[src/rtl/eth_stream_pkg.sv]
// eth_stream_pkg
// Shared definitions for the 10-bit receive/transmit Ethernet byte stream
// {cke, frm, dat[7:0]}. It holds:
//   - the stream bit positions;
//   - the IEEE 802.3 CRC-32 constants (reflected form);
//   - the default legal frame-length bounds;
//   - the receive checker state encoding;
//   - the bitwise CRC helper used by the one-byte CRC block.
package eth_stream_pkg;

  // Stream bit positions
  localparam int CKE_BIT = 9;
  localparam int FRM_BIT = 8;
  localparam int DAT_MSB = 7;
  localparam int DAT_LSB = 0;

  // CRC-32, reflected polynomial, processed LSB first.
  // The residue is the register value after the FCS itself has been run
  // through the CRC, with no final inversion.
  localparam logic [31:0] CRC_POLY    = 32'hEDB8_8320;
  localparam logic [31:0] CRC_INIT    = 32'hFFFF_FFFF;
  localparam logic [31:0] CRC_RESIDUE = 32'hDEBB_20E3;

  // Frame length bounds in bytes, FCS included
  localparam int MIN_LEN_DEF = 64;
  localparam int MAX_LEN_DEF = 1522;

  // Length counter width and its saturation value
  localparam logic [10:0] LEN_SAT = 11'd2047;

  typedef enum logic [0:0] {
    ST_IDLE     = 1'b0,
    ST_IN_FRAME = 1'b1
  } rx_state_e;

  // One data bit into the reflected CRC register
  function automatic logic [31:0] crc32_bit(input logic [31:0] crc, input logic b);
    logic [31:0] r;
    if ((crc[0] ^ b) == 1'b1) begin
      r = {1'b0, crc[31:1]} ^ CRC_POLY;
    end else begin
      r = {1'b0, crc[31:1]};
    end
    return r;
  endfunction

  // One byte into the CRC register, bit 0 of the byte first
  function automatic logic [31:0] crc32_byte(input logic [31:0] crc, input logic [7:0] d);
    logic [31:0] r;
    r = crc;
    for (int i = 0; i < 8; i++) begin
      r = crc32_bit(r, d[i]);
    end
    return r;
  endfunction

endpackage

[src/rtl/eth_crc32_d8.sv]
// eth_crc32_d8
// Combinational next-state function of the IEEE 802.3 CRC-32 for one byte.
// This block is shared by the receive checker and the transmit CRC inserter.
// Ports:
//   crc_i [31:0] : current CRC register
//   dat_i [7:0]  : data byte (bit 0 enters first)
//   crc_o [31:0] : CRC register after the byte
module eth_crc32_d8
  import eth_stream_pkg::*;
(
  input  logic [31:0] crc_i,
  input  logic [7:0]  dat_i,
  output logic [31:0] crc_o
);

  // Byte-wide CRC update
  always_comb begin
    crc_o = crc32_byte(crc_i, dat_i);
  end

endmodule

[src/rtl/eth_rx_crc_check.sv]
// eth_rx_crc_check
// Receive-side frame check. It sits between the MAC receiver and the packet
// parser. It performs these functions:
//   - checks the FCS (CRC-32) of each frame;
//   - strips the 4 FCS bytes by holding the stream in a 4-byte delay line;
//   - checks the frame length against MIN_LEN..MAX_LEN;
//   - reports one OK/BAD pulse per frame.
// Parameters:
//   MIN_LEN, MAX_LEN : legal frame length bounds in bytes, FCS included
// Ports:
//   CLK             : stream clock
//   RST_L           : synchronous active-low reset
//   IN_ETH_STREAM   : {cke, frm, dat[7:0]}, frame from DA through FCS
//   OUT_ETH_STREAM  : same format, FCS removed, one cycle behind IN cke
//   FRM_OK / FRM_BAD: one-cycle status pulse at end of frame
//   FRM_LEN         : byte count (FCS included, saturating), held to next pulse
module eth_rx_crc_check
  import eth_stream_pkg::*;
#(
  parameter int MIN_LEN = MIN_LEN_DEF,
  parameter int MAX_LEN = MAX_LEN_DEF
) (
  input  logic        CLK,
  input  logic        RST_L,
  input  logic [9:0]  IN_ETH_STREAM,
  output logic [9:0]  OUT_ETH_STREAM,
  output logic        FRM_OK,
  output logic        FRM_BAD,
  output logic [10:0] FRM_LEN
);

  localparam logic [10:0] MIN_LEN_C = 11'(MIN_LEN);
  localparam logic [10:0] MAX_LEN_C = 11'(MAX_LEN);

  logic        in_cke_s;
  logic        in_frm_s;
  logic [7:0]  in_dat_s;

  rx_state_e   state_q, state_d;
  logic [31:0] crc_q, crc_d;
  logic [31:0] crc_seed_s;
  logic [31:0] crc_next_s;
  logic [10:0] len_q, len_d;
  logic [10:0] len_inc_s;
  logic [31:0] dly_q, dly_d;      // [7:0] newest byte, [31:24] oldest byte
  logic [2:0]  fill_q, fill_d;    // bytes held in the delay line, 0..4
  logic [9:0]  out_q, out_d;
  logic        ok_q, ok_d;
  logic        bad_q, bad_d;
  logic [10:0] frm_len_q, frm_len_d;
  logic        frame_good_s;

  assign in_cke_s = IN_ETH_STREAM[CKE_BIT];
  assign in_frm_s = IN_ETH_STREAM[FRM_BIT];
  assign in_dat_s = IN_ETH_STREAM[DAT_MSB:DAT_LSB];

  // The first byte of a frame starts from the init value, so a new frame
  // never depends on whatever the previous frame left in crc_q.
  assign crc_seed_s = (state_q == ST_IDLE) ? CRC_INIT : crc_q;

  eth_crc32_d8 u_crc (
    .crc_i (crc_seed_s),
    .dat_i (in_dat_s),
    .crc_o (crc_next_s)
  );

  assign len_inc_s = (len_q == LEN_SAT) ? len_q : (len_q + 11'd1);

  // Frames under 5 bytes are bad even if MIN_LEN is set very low.
  assign frame_good_s = (crc_q == CRC_RESIDUE) &&
                        (len_q >= MIN_LEN_C) &&
                        (len_q <= MAX_LEN_C) &&
                        (len_q >= 11'd5);

  // Next-state, delay line, counters and status for one input cycle
  always_comb begin
    state_d   = state_q;
    crc_d     = crc_q;
    len_d     = len_q;
    dly_d     = dly_q;
    fill_d    = fill_q;
    out_d     = {in_cke_s, 1'b0, 8'd0};  // out cke always follows in cke
    ok_d      = 1'b0;
    bad_d     = 1'b0;
    frm_len_d = frm_len_q;

    if (in_cke_s) begin
      case (state_q)
        ST_IDLE: begin
          if (in_frm_s) begin
            state_d = ST_IN_FRAME;
            crc_d   = crc_next_s;
            len_d   = 11'd1;
            dly_d   = {24'd0, in_dat_s};
            fill_d  = 3'd1;
          end else begin
            state_d = ST_IDLE;
          end
        end
        ST_IN_FRAME: begin
          if (in_frm_s) begin
            crc_d = crc_next_s;
            len_d = len_inc_s;
            dly_d = {dly_q[23:0], in_dat_s};
            // Only a push into a full line releases a byte; the last four
            // bytes of the frame (the FCS) therefore never leave.
            if (fill_q == 3'd4) begin
              out_d  = {1'b1, 1'b1, dly_q[31:24]};
              fill_d = fill_q;
            end else begin
              fill_d = fill_q + 3'd1;
            end
          end else begin
            state_d   = ST_IDLE;
            ok_d      = frame_good_s;
            bad_d     = ~frame_good_s;
            frm_len_d = len_q;
          end
        end
        default: begin
          state_d = ST_IDLE;
        end
      endcase
    end else begin
      state_d = state_q;
    end
  end

  // State and output registers with synchronous reset
  always_ff @(posedge CLK) begin
    if (!RST_L) begin
      state_q   <= ST_IDLE;
      crc_q     <= CRC_INIT;
      len_q     <= 11'd0;
      dly_q     <= 32'd0;
      fill_q    <= 3'd0;
      out_q     <= 10'd0;
      ok_q      <= 1'b0;
      bad_q     <= 1'b0;
      frm_len_q <= 11'd0;
    end else begin
      state_q   <= state_d;
      crc_q     <= crc_d;
      len_q     <= len_d;
      dly_q     <= dly_d;
      fill_q    <= fill_d;
      out_q     <= out_d;
      ok_q      <= ok_d;
      bad_q     <= bad_d;
      frm_len_q <= frm_len_d;
    end
  end

  assign OUT_ETH_STREAM = out_q;
  assign FRM_OK         = ok_q;
  assign FRM_BAD        = bad_q;
  assign FRM_LEN        = frm_len_q;

endmodule

[config.mk]
export PLATFORM = asap7
export DESIGN_NAME = eth_rx_crc_check
export DESIGN_NICKNAME = d
export VERILOG_FILES = /design/src/rtl/eth_stream_pkg.sv /design/src/rtl/eth_crc32_d8.sv /design/src/rtl/eth_rx_crc_check.sv
export SDC_FILE = /design/constraint.sdc
export NUM_CORES = 1
export LEC_CHECK = 0
export BUFFER_PORTS_ARGS = -buffer_cell BUFx3_ASAP7_75t_R
export CORE_UTILIZATION = 55
export CORNER = BC
export CTS_CLUSTER_SIZE = 40
export DETAILED_ROUTE_END_ITERATION = 10
export PLACE_DENSITY = 0.76
export SLEW_MARGIN = 10
export SYNTH_ARGS = -nofsm -noshare
export SYNTH_HDL_FRONTEND = slang
export SYNTH_SLANG_ARGS = --single-unit
[constraint.sdc]
# times in ps, capacitances in fF
create_clock -name CLK -period 220 [get_ports CLK]
set_input_delay 44 -clock CLK [delete_from_list [all_inputs] [get_ports CLK]]
set_output_delay 44 -clock CLK [all_outputs]
set_load 2 [all_outputs]
# == After elaboration in Yosys (flattened, before gate mapping) ==
# Cells that the tools add are included.
# word_totals
ff_bits,102
input_bits,12
out_inout_bits,23
wordCells,79
# op_classes
n_addsub,2
order_cmp,3
eq_ne,7
n_mux,23
n_bitwise,21
reduce_logical,12
# ops
operator,n
two-way mux 32 bit,12
inverter 13 -> 14 bit,8
one-hot mux 32 bit (2 select lines),1
two-way mux 11 bit,3
"equality test 32 bit, second input constant",1
one-hot mux 11 bit (2 select lines),1
AND reduction 4 bit,3
"adder 11 x 1 -> 11 bit, second input constant",1
"equality test 11 bit, second input constant",1
"greater-or-equal comparator 11 x 3 -> 1 bit, second input constant",1
"greater-or-equal comparator 11 x 7 -> 1 bit, second input constant",1
"<= comparator 11 bit, second input constant",1
two-way mux 3 bit,3
two-way mux 9 bit,1
"inequality test 2 bit, second input constant",4
XOR 1 bit,8
one-hot mux 3 bit (2 select lines),1
AND reduction 3 bit,2
inverter 1 bit,5
AND reduction 5 bit,1
AND reduction 2 bit,2
OR reduction 4 bit,1
"adder 3 x 1 -> 3 bit, second input constant",1
"equality test 3 bit, second input constant",1
other kinds (2),4

# == Depth between registers and ports, before layout ==
# Gate-level depths: netlist of run 1.
# logic_depth
ltp_word,18
mapped_depth,8

# == Modules after synthesis ==
# Synthesis of run 1 repeated with hierarchy kept, for this count alone.
# hier_totals
hier_cells,511
hier_area_um2,72.011
# by_module_without_submodules
module,n_inst,cells_each,area_each_um2,seq_area_each_um2
eth_rx_crc_check,1,439,60.376,29.743
eth_crc32_d8,1,72,11.635,0.000

# == Worst setup path before layout of run 1 ==
# OpenSTA, ideal clock, no wires.
# synth_path
kind,register -> register
from,register crc_q[0]
to,register crc_q[14]
arrival_time_ps,198.1
slack_ps,6.7
stages_incl_launch_ff,7
path_buffers,0
period_less_slack_ps,213.3
cell_sequence,DFFHQNx1 XNOR2x2 OR3x1 NAND2x1 XNOR2x2 XNOR2x2 AO211x2
# synth_between
elab_chain_cells,14
# synth_rtl
element,line_no,text
"start, declared",eth_rx_crc_check.sv:40,"logic [31:0] crc_q, crc_d;"
"start signal, assigned",eth_rx_crc_check.sv:143,crc_q <= crc_d;
two-way mux 32 bit *,eth_rx_crc_check.sv:59,assign crc_seed_s = (state_q == ST_IDLE) ? CRC_INIT : crc_q;
XOR 1 bit *,eth_stream_pkg.sv:39,if ((crc[0] ^ b) == 1'b1) begin
two-way mux 32 bit *,eth_stream_pkg.sv:39,
inverter 13 -> 14 bit (no source line),n/a,
two-way mux 32 bit *,eth_stream_pkg.sv:39,
inverter 13 -> 14 bit (no source line),n/a,
two-way mux 32 bit * (4 in a row),eth_stream_pkg.sv:39,
"parallel branches: the longest is 1 deep, another holds XOR 1 bit",n/a,
two-way mux 32 bit * (2 in a row),eth_stream_pkg.sv:39,
two-way mux 32 bit *,"eth_rx_crc_check.sv:90, eth_rx_crc_check.sv:101",
# Every way passes the cells marked *. The select of a mux whose other input is x is not followed.
# A chain may end at the register's enable or synchronous reset.

# == Worst setup path after layout of run 1 ==
# layout_path
from,register crc_q[1]
to,register ok_q (netlist: FRM_OK)
# layout_between
elab_chain_cells,4
# layout_rtl
element,line_no,text
equality test 32 bit,eth_rx_crc_check.sv:70,assign frame_good_s = (crc_q == CRC_RESIDUE) &&
logical AND 1 bit,eth_rx_crc_check.sv:70,
logical AND 1 bit,eth_rx_crc_check.sv:71,(len_q >= MIN_LEN_C) &&
logical AND 1 bit,eth_rx_crc_check.sv:72,(len_q <= MAX_LEN_C) &&
"end signal, assigned",eth_rx_crc_check.sv:148,ok_q <= ok_d;
"end, declared",eth_rx_crc_check.sv:48,"logic ok_q, ok_d;"
# Every way passes these cells.

==> results of run 1 <==
[worst paths after layout]
check | from | endpoint | slack (ps) | depth (start not counted)
max | crc_q[1]$_SDFFE_PN1P_ | FRM_OK$_SDFF_PP0_ | 3 | 6
min | IN_ETH_STREAM[1] | dly_q[1]$_SDFFE_PN0P_ | 8 | 2
max reg2reg | crc_q[1]$_SDFFE_PN1P_ | FRM_OK$_SDFF_PP0_ | 3 | 6
min reg2reg | dly_q[5]$_SDFFE_PN0P_ | dly_q[13]$_SDFFE_PN0P_ | 35 | 1
[state kept, by name, summed over array words and instances (netlist names)]
| register | flops |
|---|---|
| fill_q | 3 |
| FRM_LEN | 11 |
| crc_q | 32 |
| dly_q | 32 |
| FRM_OK | 1 |
| FRM_BAD | 1 |
| len_q | 11 |
| OUT_ETH_STREAM | 10 |
| state_q | 1 |
[kinds of logic (layout without fill, tap and decap cells)]
group / Yosys count / in the layout
DFF: 102 / 102
and+or+nand+nor: 163 / 163
buffers and inverters: 86 / 150
xor gates and xnor gates: 63 / 63
AOI/OAI and AO/OA: 146 / 146
[power breakdown]
part	total, W	internal, W	switching (W)
Clock	0.000439	0.000140	0.000299
Combinational	0.000390	0.000206	0.000184
Sequential	0.000757	0.000729	0.0000273
[placed cells by master, fill, tap and decap left out, types with 17 or more instances in the layout]
| cell type | instances |
|---|---|
| INVx1 | 50 |
| DFFHQNx1 | 101 |
| OAI21x1 | 20 |
| OR3x1 | 17 |
| OAI22x1 | 24 |
| XNOR2x2 | 49 |
| OA21x2 | 17 |
| AND2x2 | 25 |
| NAND2x1 | 44 |
| BUFx3 | 74 |
| OA211x2 | 23 |
| NOR2x1 | 22 |
| AND3x1 | 19 |
| AO21x1 | 19 |
[cell usage after synthesis, types with 7 or more instances]
| cell type | instances |
|---|---|
| DFFHQNx1 | 102 |
| INVx1 | 50 |
| XNOR2x2 | 49 |
| NAND2x1 | 45 |
| BUFx2 | 28 |
| AND2x2 | 25 |
| OAI22x1 | 24 |
| OA211x2 | 23 |
| NOR2x1 | 22 |
| OAI21x1 | 20 |
| AND3x1 | 19 |
| AO21x1 | 19 |
| OA21x2 | 17 |
| OR3x1 | 17 |
| AO211x2 | 11 |
| AOI22x1 | 11 |
| OR4x1 | 11 |
| XOR2x2 | 11 |
| AO22x1 | 10 |
| AND4x1 | 8 |
| AOI211x1 | 7 |
| NOR3x1 | 7 |
[repair_timing]
item | in CTS | in global routing
setup endpoints to repair | 0 | 11
setup buffers | 0 | 2
hold endpoints to repair | 0 | 0
resized for setup | 0 | 10
[per-stage QoR]
stage	total power [W]	hold slack, ps
floorplan	0.00110	34.5
global placement	0.00116	35.2
detailed placement	0.00116	35.1
CTS	0.00158	6.62
global route	0.00162	4.86
finish	0.00159	7.95
[critical path, delay by kind of cell (launching register included)]
family / cells / cell delay, ps
buf+inv: 1 / 20
simple gates: 5 / 132
flops: 1 / 55
[layout make-up]
| class | count | area, sq um |
|---|---|---|
| sequential | 102 | 29.8 |
| timing repair buffer | 83 | 8.15 |
| clock buffer | 9 | 0.919 |
| clock inverter | 7 | 1.74 |
| multi-input combinational | 372 | 44.7 |
| fill | 687 | 52.4 |
| tap | 88 | 2.57 |
| inverter | 51 | 2.26 |
[metal layers]
metal / up-vias / wire length, um / global-route usage [%]
M3: 212 / 730 / 19.0
M7: - / 0 / 0
M1: 2036 / - / -
M4: 27 / 120 / 1.81
M2: 2803 / 559 / 20.5
M6: 0 / 0 / 0
M5: 0 / 28 / 2.53
==> metrics.cfg, run 1 <==
[detailed_routing]
first_pass_iters=3
postRouteAntennaNets=0
finalWirelength_mm=1.44
viasPerCell=7.13
vias=5078
drt_iter0_markers=85
drc_errors=0
routedWlPerCell_um=2.02

[global_routing]
grt_pass1_vias=4666
grt_pass1_wl_mm=2.26
grt_max_degree=43
grt_overflow_total=0
grt_usage_pct=9.07

[synth]
synth_seq_cells=102
netlist_area_sq_um=79.5
ys.flop_type=DFFHQNx1
synthCells=560
synth_area_leaders=DFFHQNx1 (37%), XNOR2x2 (9.9%), NAND2x1 (4.9%)
synth_area_leader_cell=DFFHQNx1
syn_area_per_cell_sq_um=0.142
yosys.area_share.xor_xnor_pct=12.8
synth_compound_gate_area_share_pct=24.0
yosys.area_share.simple_pct=19.3
ys_seq_area_share_pct=37.4
ys_warn_count=1
netlist.area_leader.share_pct=37.4
synth-adder-area-share_pct=0
synth_comb_area_leader=compound AO/OA/AOI/OAI gates
async_reset_ff_share_pct=0
syn_nets=572
synth_cell_types=35

[setup_path]
max_stage_delay_ps=55
crit_required_ps=263
worst_ep_arrival_time_ps=260
crit_path_max_fanout=4
start_kind=register
setup.worst_path.end_class=register
slowest_stage=DFFHQNx2
critPathKind=reg2reg
crit_chain=BUFx3 -> OR4x1 -> OR5x1 -> OR4x1 -> OR4x1 -> NOR2x1
crit_top_cell=OR4x1

[placed_design]
port_buffers=34
dpl.hpwl_mm=1.05
placedCellCount=693
placement.cell_area_sq_um=86.6
dpl_worst_slack_ps=-4.23
gp_congestion=0.566

[floorplanning]
die_h_um=14.0
core_sq_um=142
dieWidth_um=14.0
die-area_sq_um=197
initial_utilization_pct=55.9
ioPinCount=35
rows=44

[flow_run]
drv_cap=0

[clocking]
htreeDepth=3
cts_tree=done
cts_buffer_depth=2
clock_sinks=102
clkTransAtPathRegs_ps=26
ctsHoldBuffers=0
clock_latency_ps=52
cts_buffers=9
cts_root_buf=BUFx4

[finish]
antenna_cells=0
final_cells=712
finish.instance_area_sq_um=90.1
area_growth_pct=13.2
drive_gt1_share_pct=38.8
fin_nets=631
final_core_util_pct=63.2

[sta]
worst_slew_pin_slew_ps=92.8
hold_viol_final=0
max_slew_margin_pct=71.0
fin_crit_ps=217
setup_ws_ps=3.12
skew_ps=4.57
clock.fmax_mhz=4610
tns_ps=0
setup_viol=0
slew_violations=0
fin_crit_sh_pct=98.6

[run_status]
status=finished clean

[pwr]
powerDensity_nw_per_um2=17600
p_leak_nw=58.6
peakVddDrop_uv=4670

[worst_hold_path]
hold_class=in2reg

Power figures use the tool's default switching activity.
==> run 2, diff against run 1 <==
CORE_UTILIZATION = 50   (was 55)
PLACE_DENSITY = 0.73   (was 0.76)
REMOVE_ABC_BUFFERS = 1   (was default)
==> run 2 against run 1 <==
  * Hold slack improved by 0.50 ps
  * Via count rose by 1.0%
  * Utilization down 5.5 points
  * Critical endpoint is now crc_q[14]$_SDFFE_PN1P_
==> metrics.cfg, run 2 (synthesized netlist as in run 1, its figures left out) <==
[sta]
hold_viol_final=0  ; unchanged
skew_ps=4.22  ; was 4.57 ps
worst_slew_pin_slew_ps=90.2  ; was 92.8 ps
setup_viol=0  ; unchanged
max_slew_margin_pct=71.8  ; was 71.0%
clock.fmax_mhz=4660  ; was 4610 MHz
hold_ws_ps=8.45  ; was 7.95 ps
rsz0062_at_grt=no
fin_crit_ps=215  ; was 217 ps
slew_violations=0  ; unchanged
tns_ps=0  ; unchanged
fin_crit_sh_pct=97.6  ; was 98.6%

[detailed_routing]
m4WireLength_um=129  ; was 120 um
drc_errors=0  ; unchanged
postRouteAntennaNets=0  ; unchanged
viasPerCell=7.09  ; was 7.13
routedWlPerCell_um=2.02  ; about the same
finalWirelength_mm=1.46  ; was 1.44 mm
wl_m2_um=584  ; was 559 um
vias=5130  ; was 5078
drt_iter0_markers=103  ; was 85
first_pass_iters=2  ; was 3
wl_m3_um=716  ; was 730 um

[clocking]
cts_root_buf=BUFx4  ; unchanged
cts_tree=done  ; unchanged
clock_latency_ps=50  ; was 52 ps
htreeDepth=3  ; unchanged
cts_buffer_depth=2  ; unchanged
ctsHoldBuffers=0  ; unchanged
clkTransAtPathRegs_ps=26  ; about the same
clock_sinks=102  ; unchanged
cts_buffers=9  ; unchanged

[global_routing]
grt_max_degree=25  ; was 43
grt_pass1_wl_mm=2.35  ; was 2.26 mm
grt_usage_pct=8.62  ; was 9.07%
grt_overflow_total=0  ; unchanged
grt_pass1_vias=4848  ; was 4666

[setup_path]
critPathKind=reg2reg  ; unchanged
start_kind=register  ; unchanged
setup.worst_path.end_class=register  ; unchanged
worst_ep_arrival_time_ps=257  ; was 260 ps
cp_top_family=XOR/XNOR gates  ; was simple AND/OR/NAND/NOR gates
crit_chain=BUFx6f -> BUFx6f -> OR3x1 -> NAND2x1 -> XNOR2x2 -> XNOR2x2 -> AO211x2  ; was BUFx3 -> OR4x1 -> OR5x1 -> OR4x1 -> OR4x1 -> NOR2x1
slowest_stage=DFFHQNx1  ; was DFFHQNx2
path_buf_inv=2  ; was 1
max_stage_delay_ps=41  ; was 55 ps
crit_required_ps=263  ; about the same
crit_path_max_fanout=13  ; was 4

[finish]
fill_cells=760  ; was 687
final_cell_mix=DFFHQNx1 (101), BUFx3 (82), INVx1 (50), XNOR2x2 (49), NAND2x1 (45)  ; was DFFHQNx1 (101), BUFx3 (74), INVx1 (50), XNOR2x2 (49), NAND2x1 (44)
fin_nets=639  ; was 631
drive_gt1_share_pct=39.4  ; was 38.8%
final_common_cell=DFFHQNx1  ; unchanged
final_core_util_pct=57.8  ; was 63.2%
antenna_cells=0  ; unchanged
reg_top3=crc_q x32, dly_q x32  ; unchanged
area_growth_pct=13.5  ; was 13.2%

[floorplanning]
initial_utilization_pct=50.9  ; was 55.9%
die-area_sq_um=214  ; was 197 sq um
rows=46  ; was 44
dieWidth_um=14.6  ; was 14.0 um
core_sq_um=156  ; was 142 sq um
ioPinCount=35  ; unchanged
die_h_um=14.6  ; was 14.0 um

[placed_design]
dpl.hpwl_mm=1.11  ; was 1.05 mm
port_buffers=34  ; unchanged
gp_congestion=0.574  ; was 0.566

[pwr]
peakVddDrop_uv=4880  ; was 4670 uV
powerDensity_nw_per_um2=18200  ; was 17600 nW/um^2
p_total_w=0.00165  ; was 0.00159 W
p_leak_nw=58.9  ; was 58.6 nW

[run_status]
status=finished clean  ; unchanged

[worst_hold_path]
hold_class=in2reg  ; unchanged

[flow_run]
drv_cap=0  ; unchanged

==> run 2: changes by cell type in the layout (fill, tap and decap cells not counted), moves of 2 or more <==
cell        delta
BUFx12         +2
BUFx12f        -3
BUFx3          +8
BUFx6f         +5
CKINVDCx10     -2
INVx8          -2
==> run 2: path summary, 6_finish.rpt <==
| kind | startpoint | to | slack [ps] | cells past startpoint |
|---|---|---|---|---|
| setup / recovery | state_q$_SDFFE_PN0P_ | crc_q[14]$_SDFFE_PN1P_ | 5 | 7 |
| hold / removal | IN_ETH_STREAM[3] | dly_q[3]$_SDFFE_PN0P_ | 8 | 2 |
| setup reg to reg | state_q$_SDFFE_PN0P_ | crc_q[14]$_SDFFE_PN1P_ | 5 | 7 |
| hold reg to reg | dly_q[7]$_SDFFE_PN0P_ | dly_q[15]$_SDFFE_PN0P_ | 33 | 1 |
==> run 2: power by group <==
part	leakage (nW)	internal (W)	switching, W
Combinational	41.2	0.000207	0.000184
Clock	1.96	0.000244	0.000256
Sequential	15.7	0.000729	0.0000268
==> run 2: timing repair <==
item,CTS,global route
endpoints found under the setup margin,0,5
gates resized for setup,0,2
setup buffers,0,0
==> run 2: area by class of cell <==
cell class	count	area, sq um	area share (%)
Multi-Input combinational cell	372	44.6	49.4
Sequential cell	102	29.8	33.0
Timing Repair Buffer	91	8.49	9.40
Tap cell	92	2.68	2.97
Inverter	51	2.26	2.50
Clock buffer	13	1.94	2.15
Clock inverter	3	0.539	0.598
==> run 2: stage by stage <==
step                      instances  worst slack [ps]  instance area, sq um
final                           724              5.20                  90.3
after global routing            724              1.84                  90.3
after CTS                       724              5.53                  90.3
after detailed placement        708              2.79                  87.8
after global placement          708              4.83                  87.8
after floorplan                 525              -135                  76.6
==> run 2: per-layer routing <==
metal	track usage, %	share of wire, %	vias to the layer above
M4	2.41	8.8	29
M6	0	0	0
M2	20.1	40	2817
M7	0	0	-
M1	-	-	2054
M5	2.08	2.2	0
M3	17.2	49	230
==> run 3, diff against run 2 <==
clock period = 172 ps   (was 220 ps; I/O delays follow)
==> run 3 against run 2 <==
  * The run now ends with negative setup slack unresolved
  * Combinational power increased by 48%
  * Clock-buffer cell count decreased by 1
  * Power grew 38%
  * Flip-flop and latch count did not move
  * Highest routed layer unchanged
==> metrics.cfg, run 3 (synthesized netlist as in run 1, its figures left out) <==
[sta]
max_slew_margin_pct=83.0  ; was 71.8%
fin_crit_ps=212  ; was 215 ps
worst_slew_pin_slew_ps=54.4  ; was 90.2 ps
setup_viol=88  ; was 0
rsz0062_at_grt=yes  ; was no
setup_ws_ps=-40.3  ; was 5.20 ps
clock.fmax_mhz=4710  ; was 4660 MHz
hold_ws_ps=10.5  ; was 8.45 ps
fin_crit_sh_pct=123  ; was 97.6%
skew_ps=4.35  ; was 4.22 ps
hold_viol_final=0  ; unchanged
slew_violations=0  ; unchanged

[pwr]
power_frac_seq_pct=42.5  ; was 45.9%
power_frac_comb_pct=25.6  ; was 23.8%
peakVddDrop_uv=6630  ; was 4880 uV
internal-power_w=0.00163  ; was 0.00118 W
switchingPower_w=0.000633  ; was 0.000466 W
powerDensity_nw_per_um2=23200  ; was 18200 nW/um^2
p_sw_share_pct=27.9  ; was 28.3%
p_leak_nw=66.7  ; was 58.9 nW
clkPwrFrac_pct=31.9  ; was 30.3%
p_total_w=0.00226  ; was 0.00165 W

[setup_path]
cp-startpoint=state_q$_SDFFE_PN0P_  ; unchanged
worst_ep_arrival_time_ps=253  ; was 257 ps
setup.worst_path.end_class=register  ; unchanged
crit_path_max_fanout=7  ; was 13
critPathKind=reg2reg  ; unchanged
start_kind=register  ; unchanged
crit_required_ps=212  ; was 263 ps
reg2reg_from=state_q$_SDFFE_PN0P_  ; unchanged

[floorplanning]
die-area_sq_um=214  ; unchanged
ioPinCount=35  ; unchanged
die_h_um=14.6  ; unchanged
rows=46  ; unchanged
core_sq_um=156  ; unchanged
dieWidth_um=14.6  ; unchanged
initial_utilization_pct=50.9  ; unchanged

[run_status]
violations=negative setup slack
status=finished with violations  ; was finished clean

[clocking]
clock_sinks=102  ; unchanged
cts_root_buf=BUFx4  ; unchanged
cts_buffer_depth=2  ; unchanged
clkTransAtPathRegs_ps=25  ; was 26 ps
cts_buffers=9  ; unchanged
htreeDepth=3  ; unchanged
cts_tree=done  ; unchanged
clock_latency_ps=51  ; was 50 ps

[finish]
final_core_util_pct=62.3  ; was 57.8%
reg_top3=crc_q x32, dly_q x32  ; unchanged
fin_nets=701  ; was 639
area_growth_pct=22.5  ; was 13.5%
final_cell_mix=BUFx3 (128), DFFHQNx1 (100), INVx1 (49), XNOR2x2 (49), NAND2x1 (43)  ; was DFFHQNx1 (101), BUFx3 (82), INVx1 (50), XNOR2x2 (49), NAND2x1 (45)
finish.instance_area_sq_um=97.4  ; was 90.3 sq um
final_cells=786  ; was 724
antenna_cells=0  ; unchanged
final_common_cell=BUFx3  ; was DFFHQNx1
fill_cells=754  ; was 760
drive_gt1_share_pct=46.1  ; was 39.4%

[global_routing]
grt_max_degree=25  ; unchanged
grt_usage_pct=9.27  ; was 8.62%
grt_pass1_wl_mm=2.53  ; was 2.35 mm
grt_pass1_vias=5224  ; was 4848
grt_overflow_total=0  ; unchanged

[detailed_routing]
drc_errors=0  ; unchanged
drt_iter0_markers=120  ; was 103
first_pass_iters=4  ; was 2
vias=5467  ; was 5130
viasPerCell=6.96  ; was 7.09
finalWirelength_mm=1.55  ; was 1.46 mm
postRouteAntennaNets=0  ; unchanged
routedWlPerCell_um=1.98  ; was 2.02 um

[flow_run]
drv_cap=0  ; unchanged

[worst_hold_path]
hold_class=in2reg  ; unchanged
min_from=IN_ETH_STREAM[3]  ; unchanged

[placed_design]
placedCellCount=759  ; was 708
dpl.hpwl_mm=1.17  ; was 1.11 mm
gp_congestion=0.588  ; was 0.574
port_buffers=34  ; unchanged
placement.cell_area_sq_um=92.6  ; was 87.8 sq um

-- run 3: cell count changes in the layout (fill, tap and decap cells not counted), moves of 3 or more --
cell,delta
BUFx6f,+11
BUFx2,+4
NOR2x1,-3
BUFx3,+46
NOR2x2,+3
-- run 3: power groups by stage --
stage / Sequential (W) / Combinational (W) / Clock (W)
floorplan: 0.00101 / 0.000376 / 0
global placement: 0.000997 / 0.000550 / 0
detailed placement: 0.000998 / 0.000555 / 0
global route: 0.000964 / 0.000601 / 0.000752
CTS: 0.000962 / 0.000574 / 0.000726
finish: 0.000962 / 0.000580 / 0.000722
-- run 3: final cells by class --
cell class / instances / area (sq um) / area share, %
Sequential cell: 102 / 29.8 / 30.6
Inverter: 51 / 2.29 / 2.35
Clock buffer: 12 / 2.23 / 2.29
Timing Repair Buffer: 153 / 14.7 / 15.1
Multi-Input combinational cell: 372 / 44.9 / 46.1
Clock inverter: 4 / 0.846 / 0.868
Tap cell: 92 / 2.68 / 2.75
-- run 3: final timing paths --
kind	to	slack, ps	cells after the start
hold / removal	dly_q[3]$_SDFFE_PN0P_	10	3
setup / recovery	crc_q[20]$_SDFFE_PN1P_	-40	7
hold reg to reg	dly_q[11]$_SDFFE_PN0P_	35	1
setup reg to reg	crc_q[20]$_SDFFE_PN1P_	-40	7
-- run 3: worst max-delay path: stages, from the launching register on --
cell and delay, ps:
DFFHQNx2 53, BUFx6f 20, BUFx12f 16, OA21x2 20
OA211x2 28, OA211x2 29, OA21x2 20, AOI211x1 9
-- run 3: timing repair --
action | in CTS | in global routing
cloned | 2 | 0
pin swaps | 33 | 15
gates resized for setup | 16 | 6
setup endpoints to repair | 88 | 88
hold buffers | 4 | 0
setup buffers | 4 | 1
endpoints found under the hold margin | 4 | 0
-- run 3: routing by layer --
metal  GRT usage, %  routed length, um
M6                0                  0
M2             21.8                596
M3             19.0                771
M4             2.06                157
M7                0                  0
M5             1.95                 27
-- run 3: through the flow --
step	setup slack, ps	setup TNS, ps
after global routing	-45.2	-2667
final	-40.3	-2282
after global placement	-42.3	-2035
after detailed placement	-43.9	-2094
after floorplan	-183	-12379
after CTS	-38.4	-2040
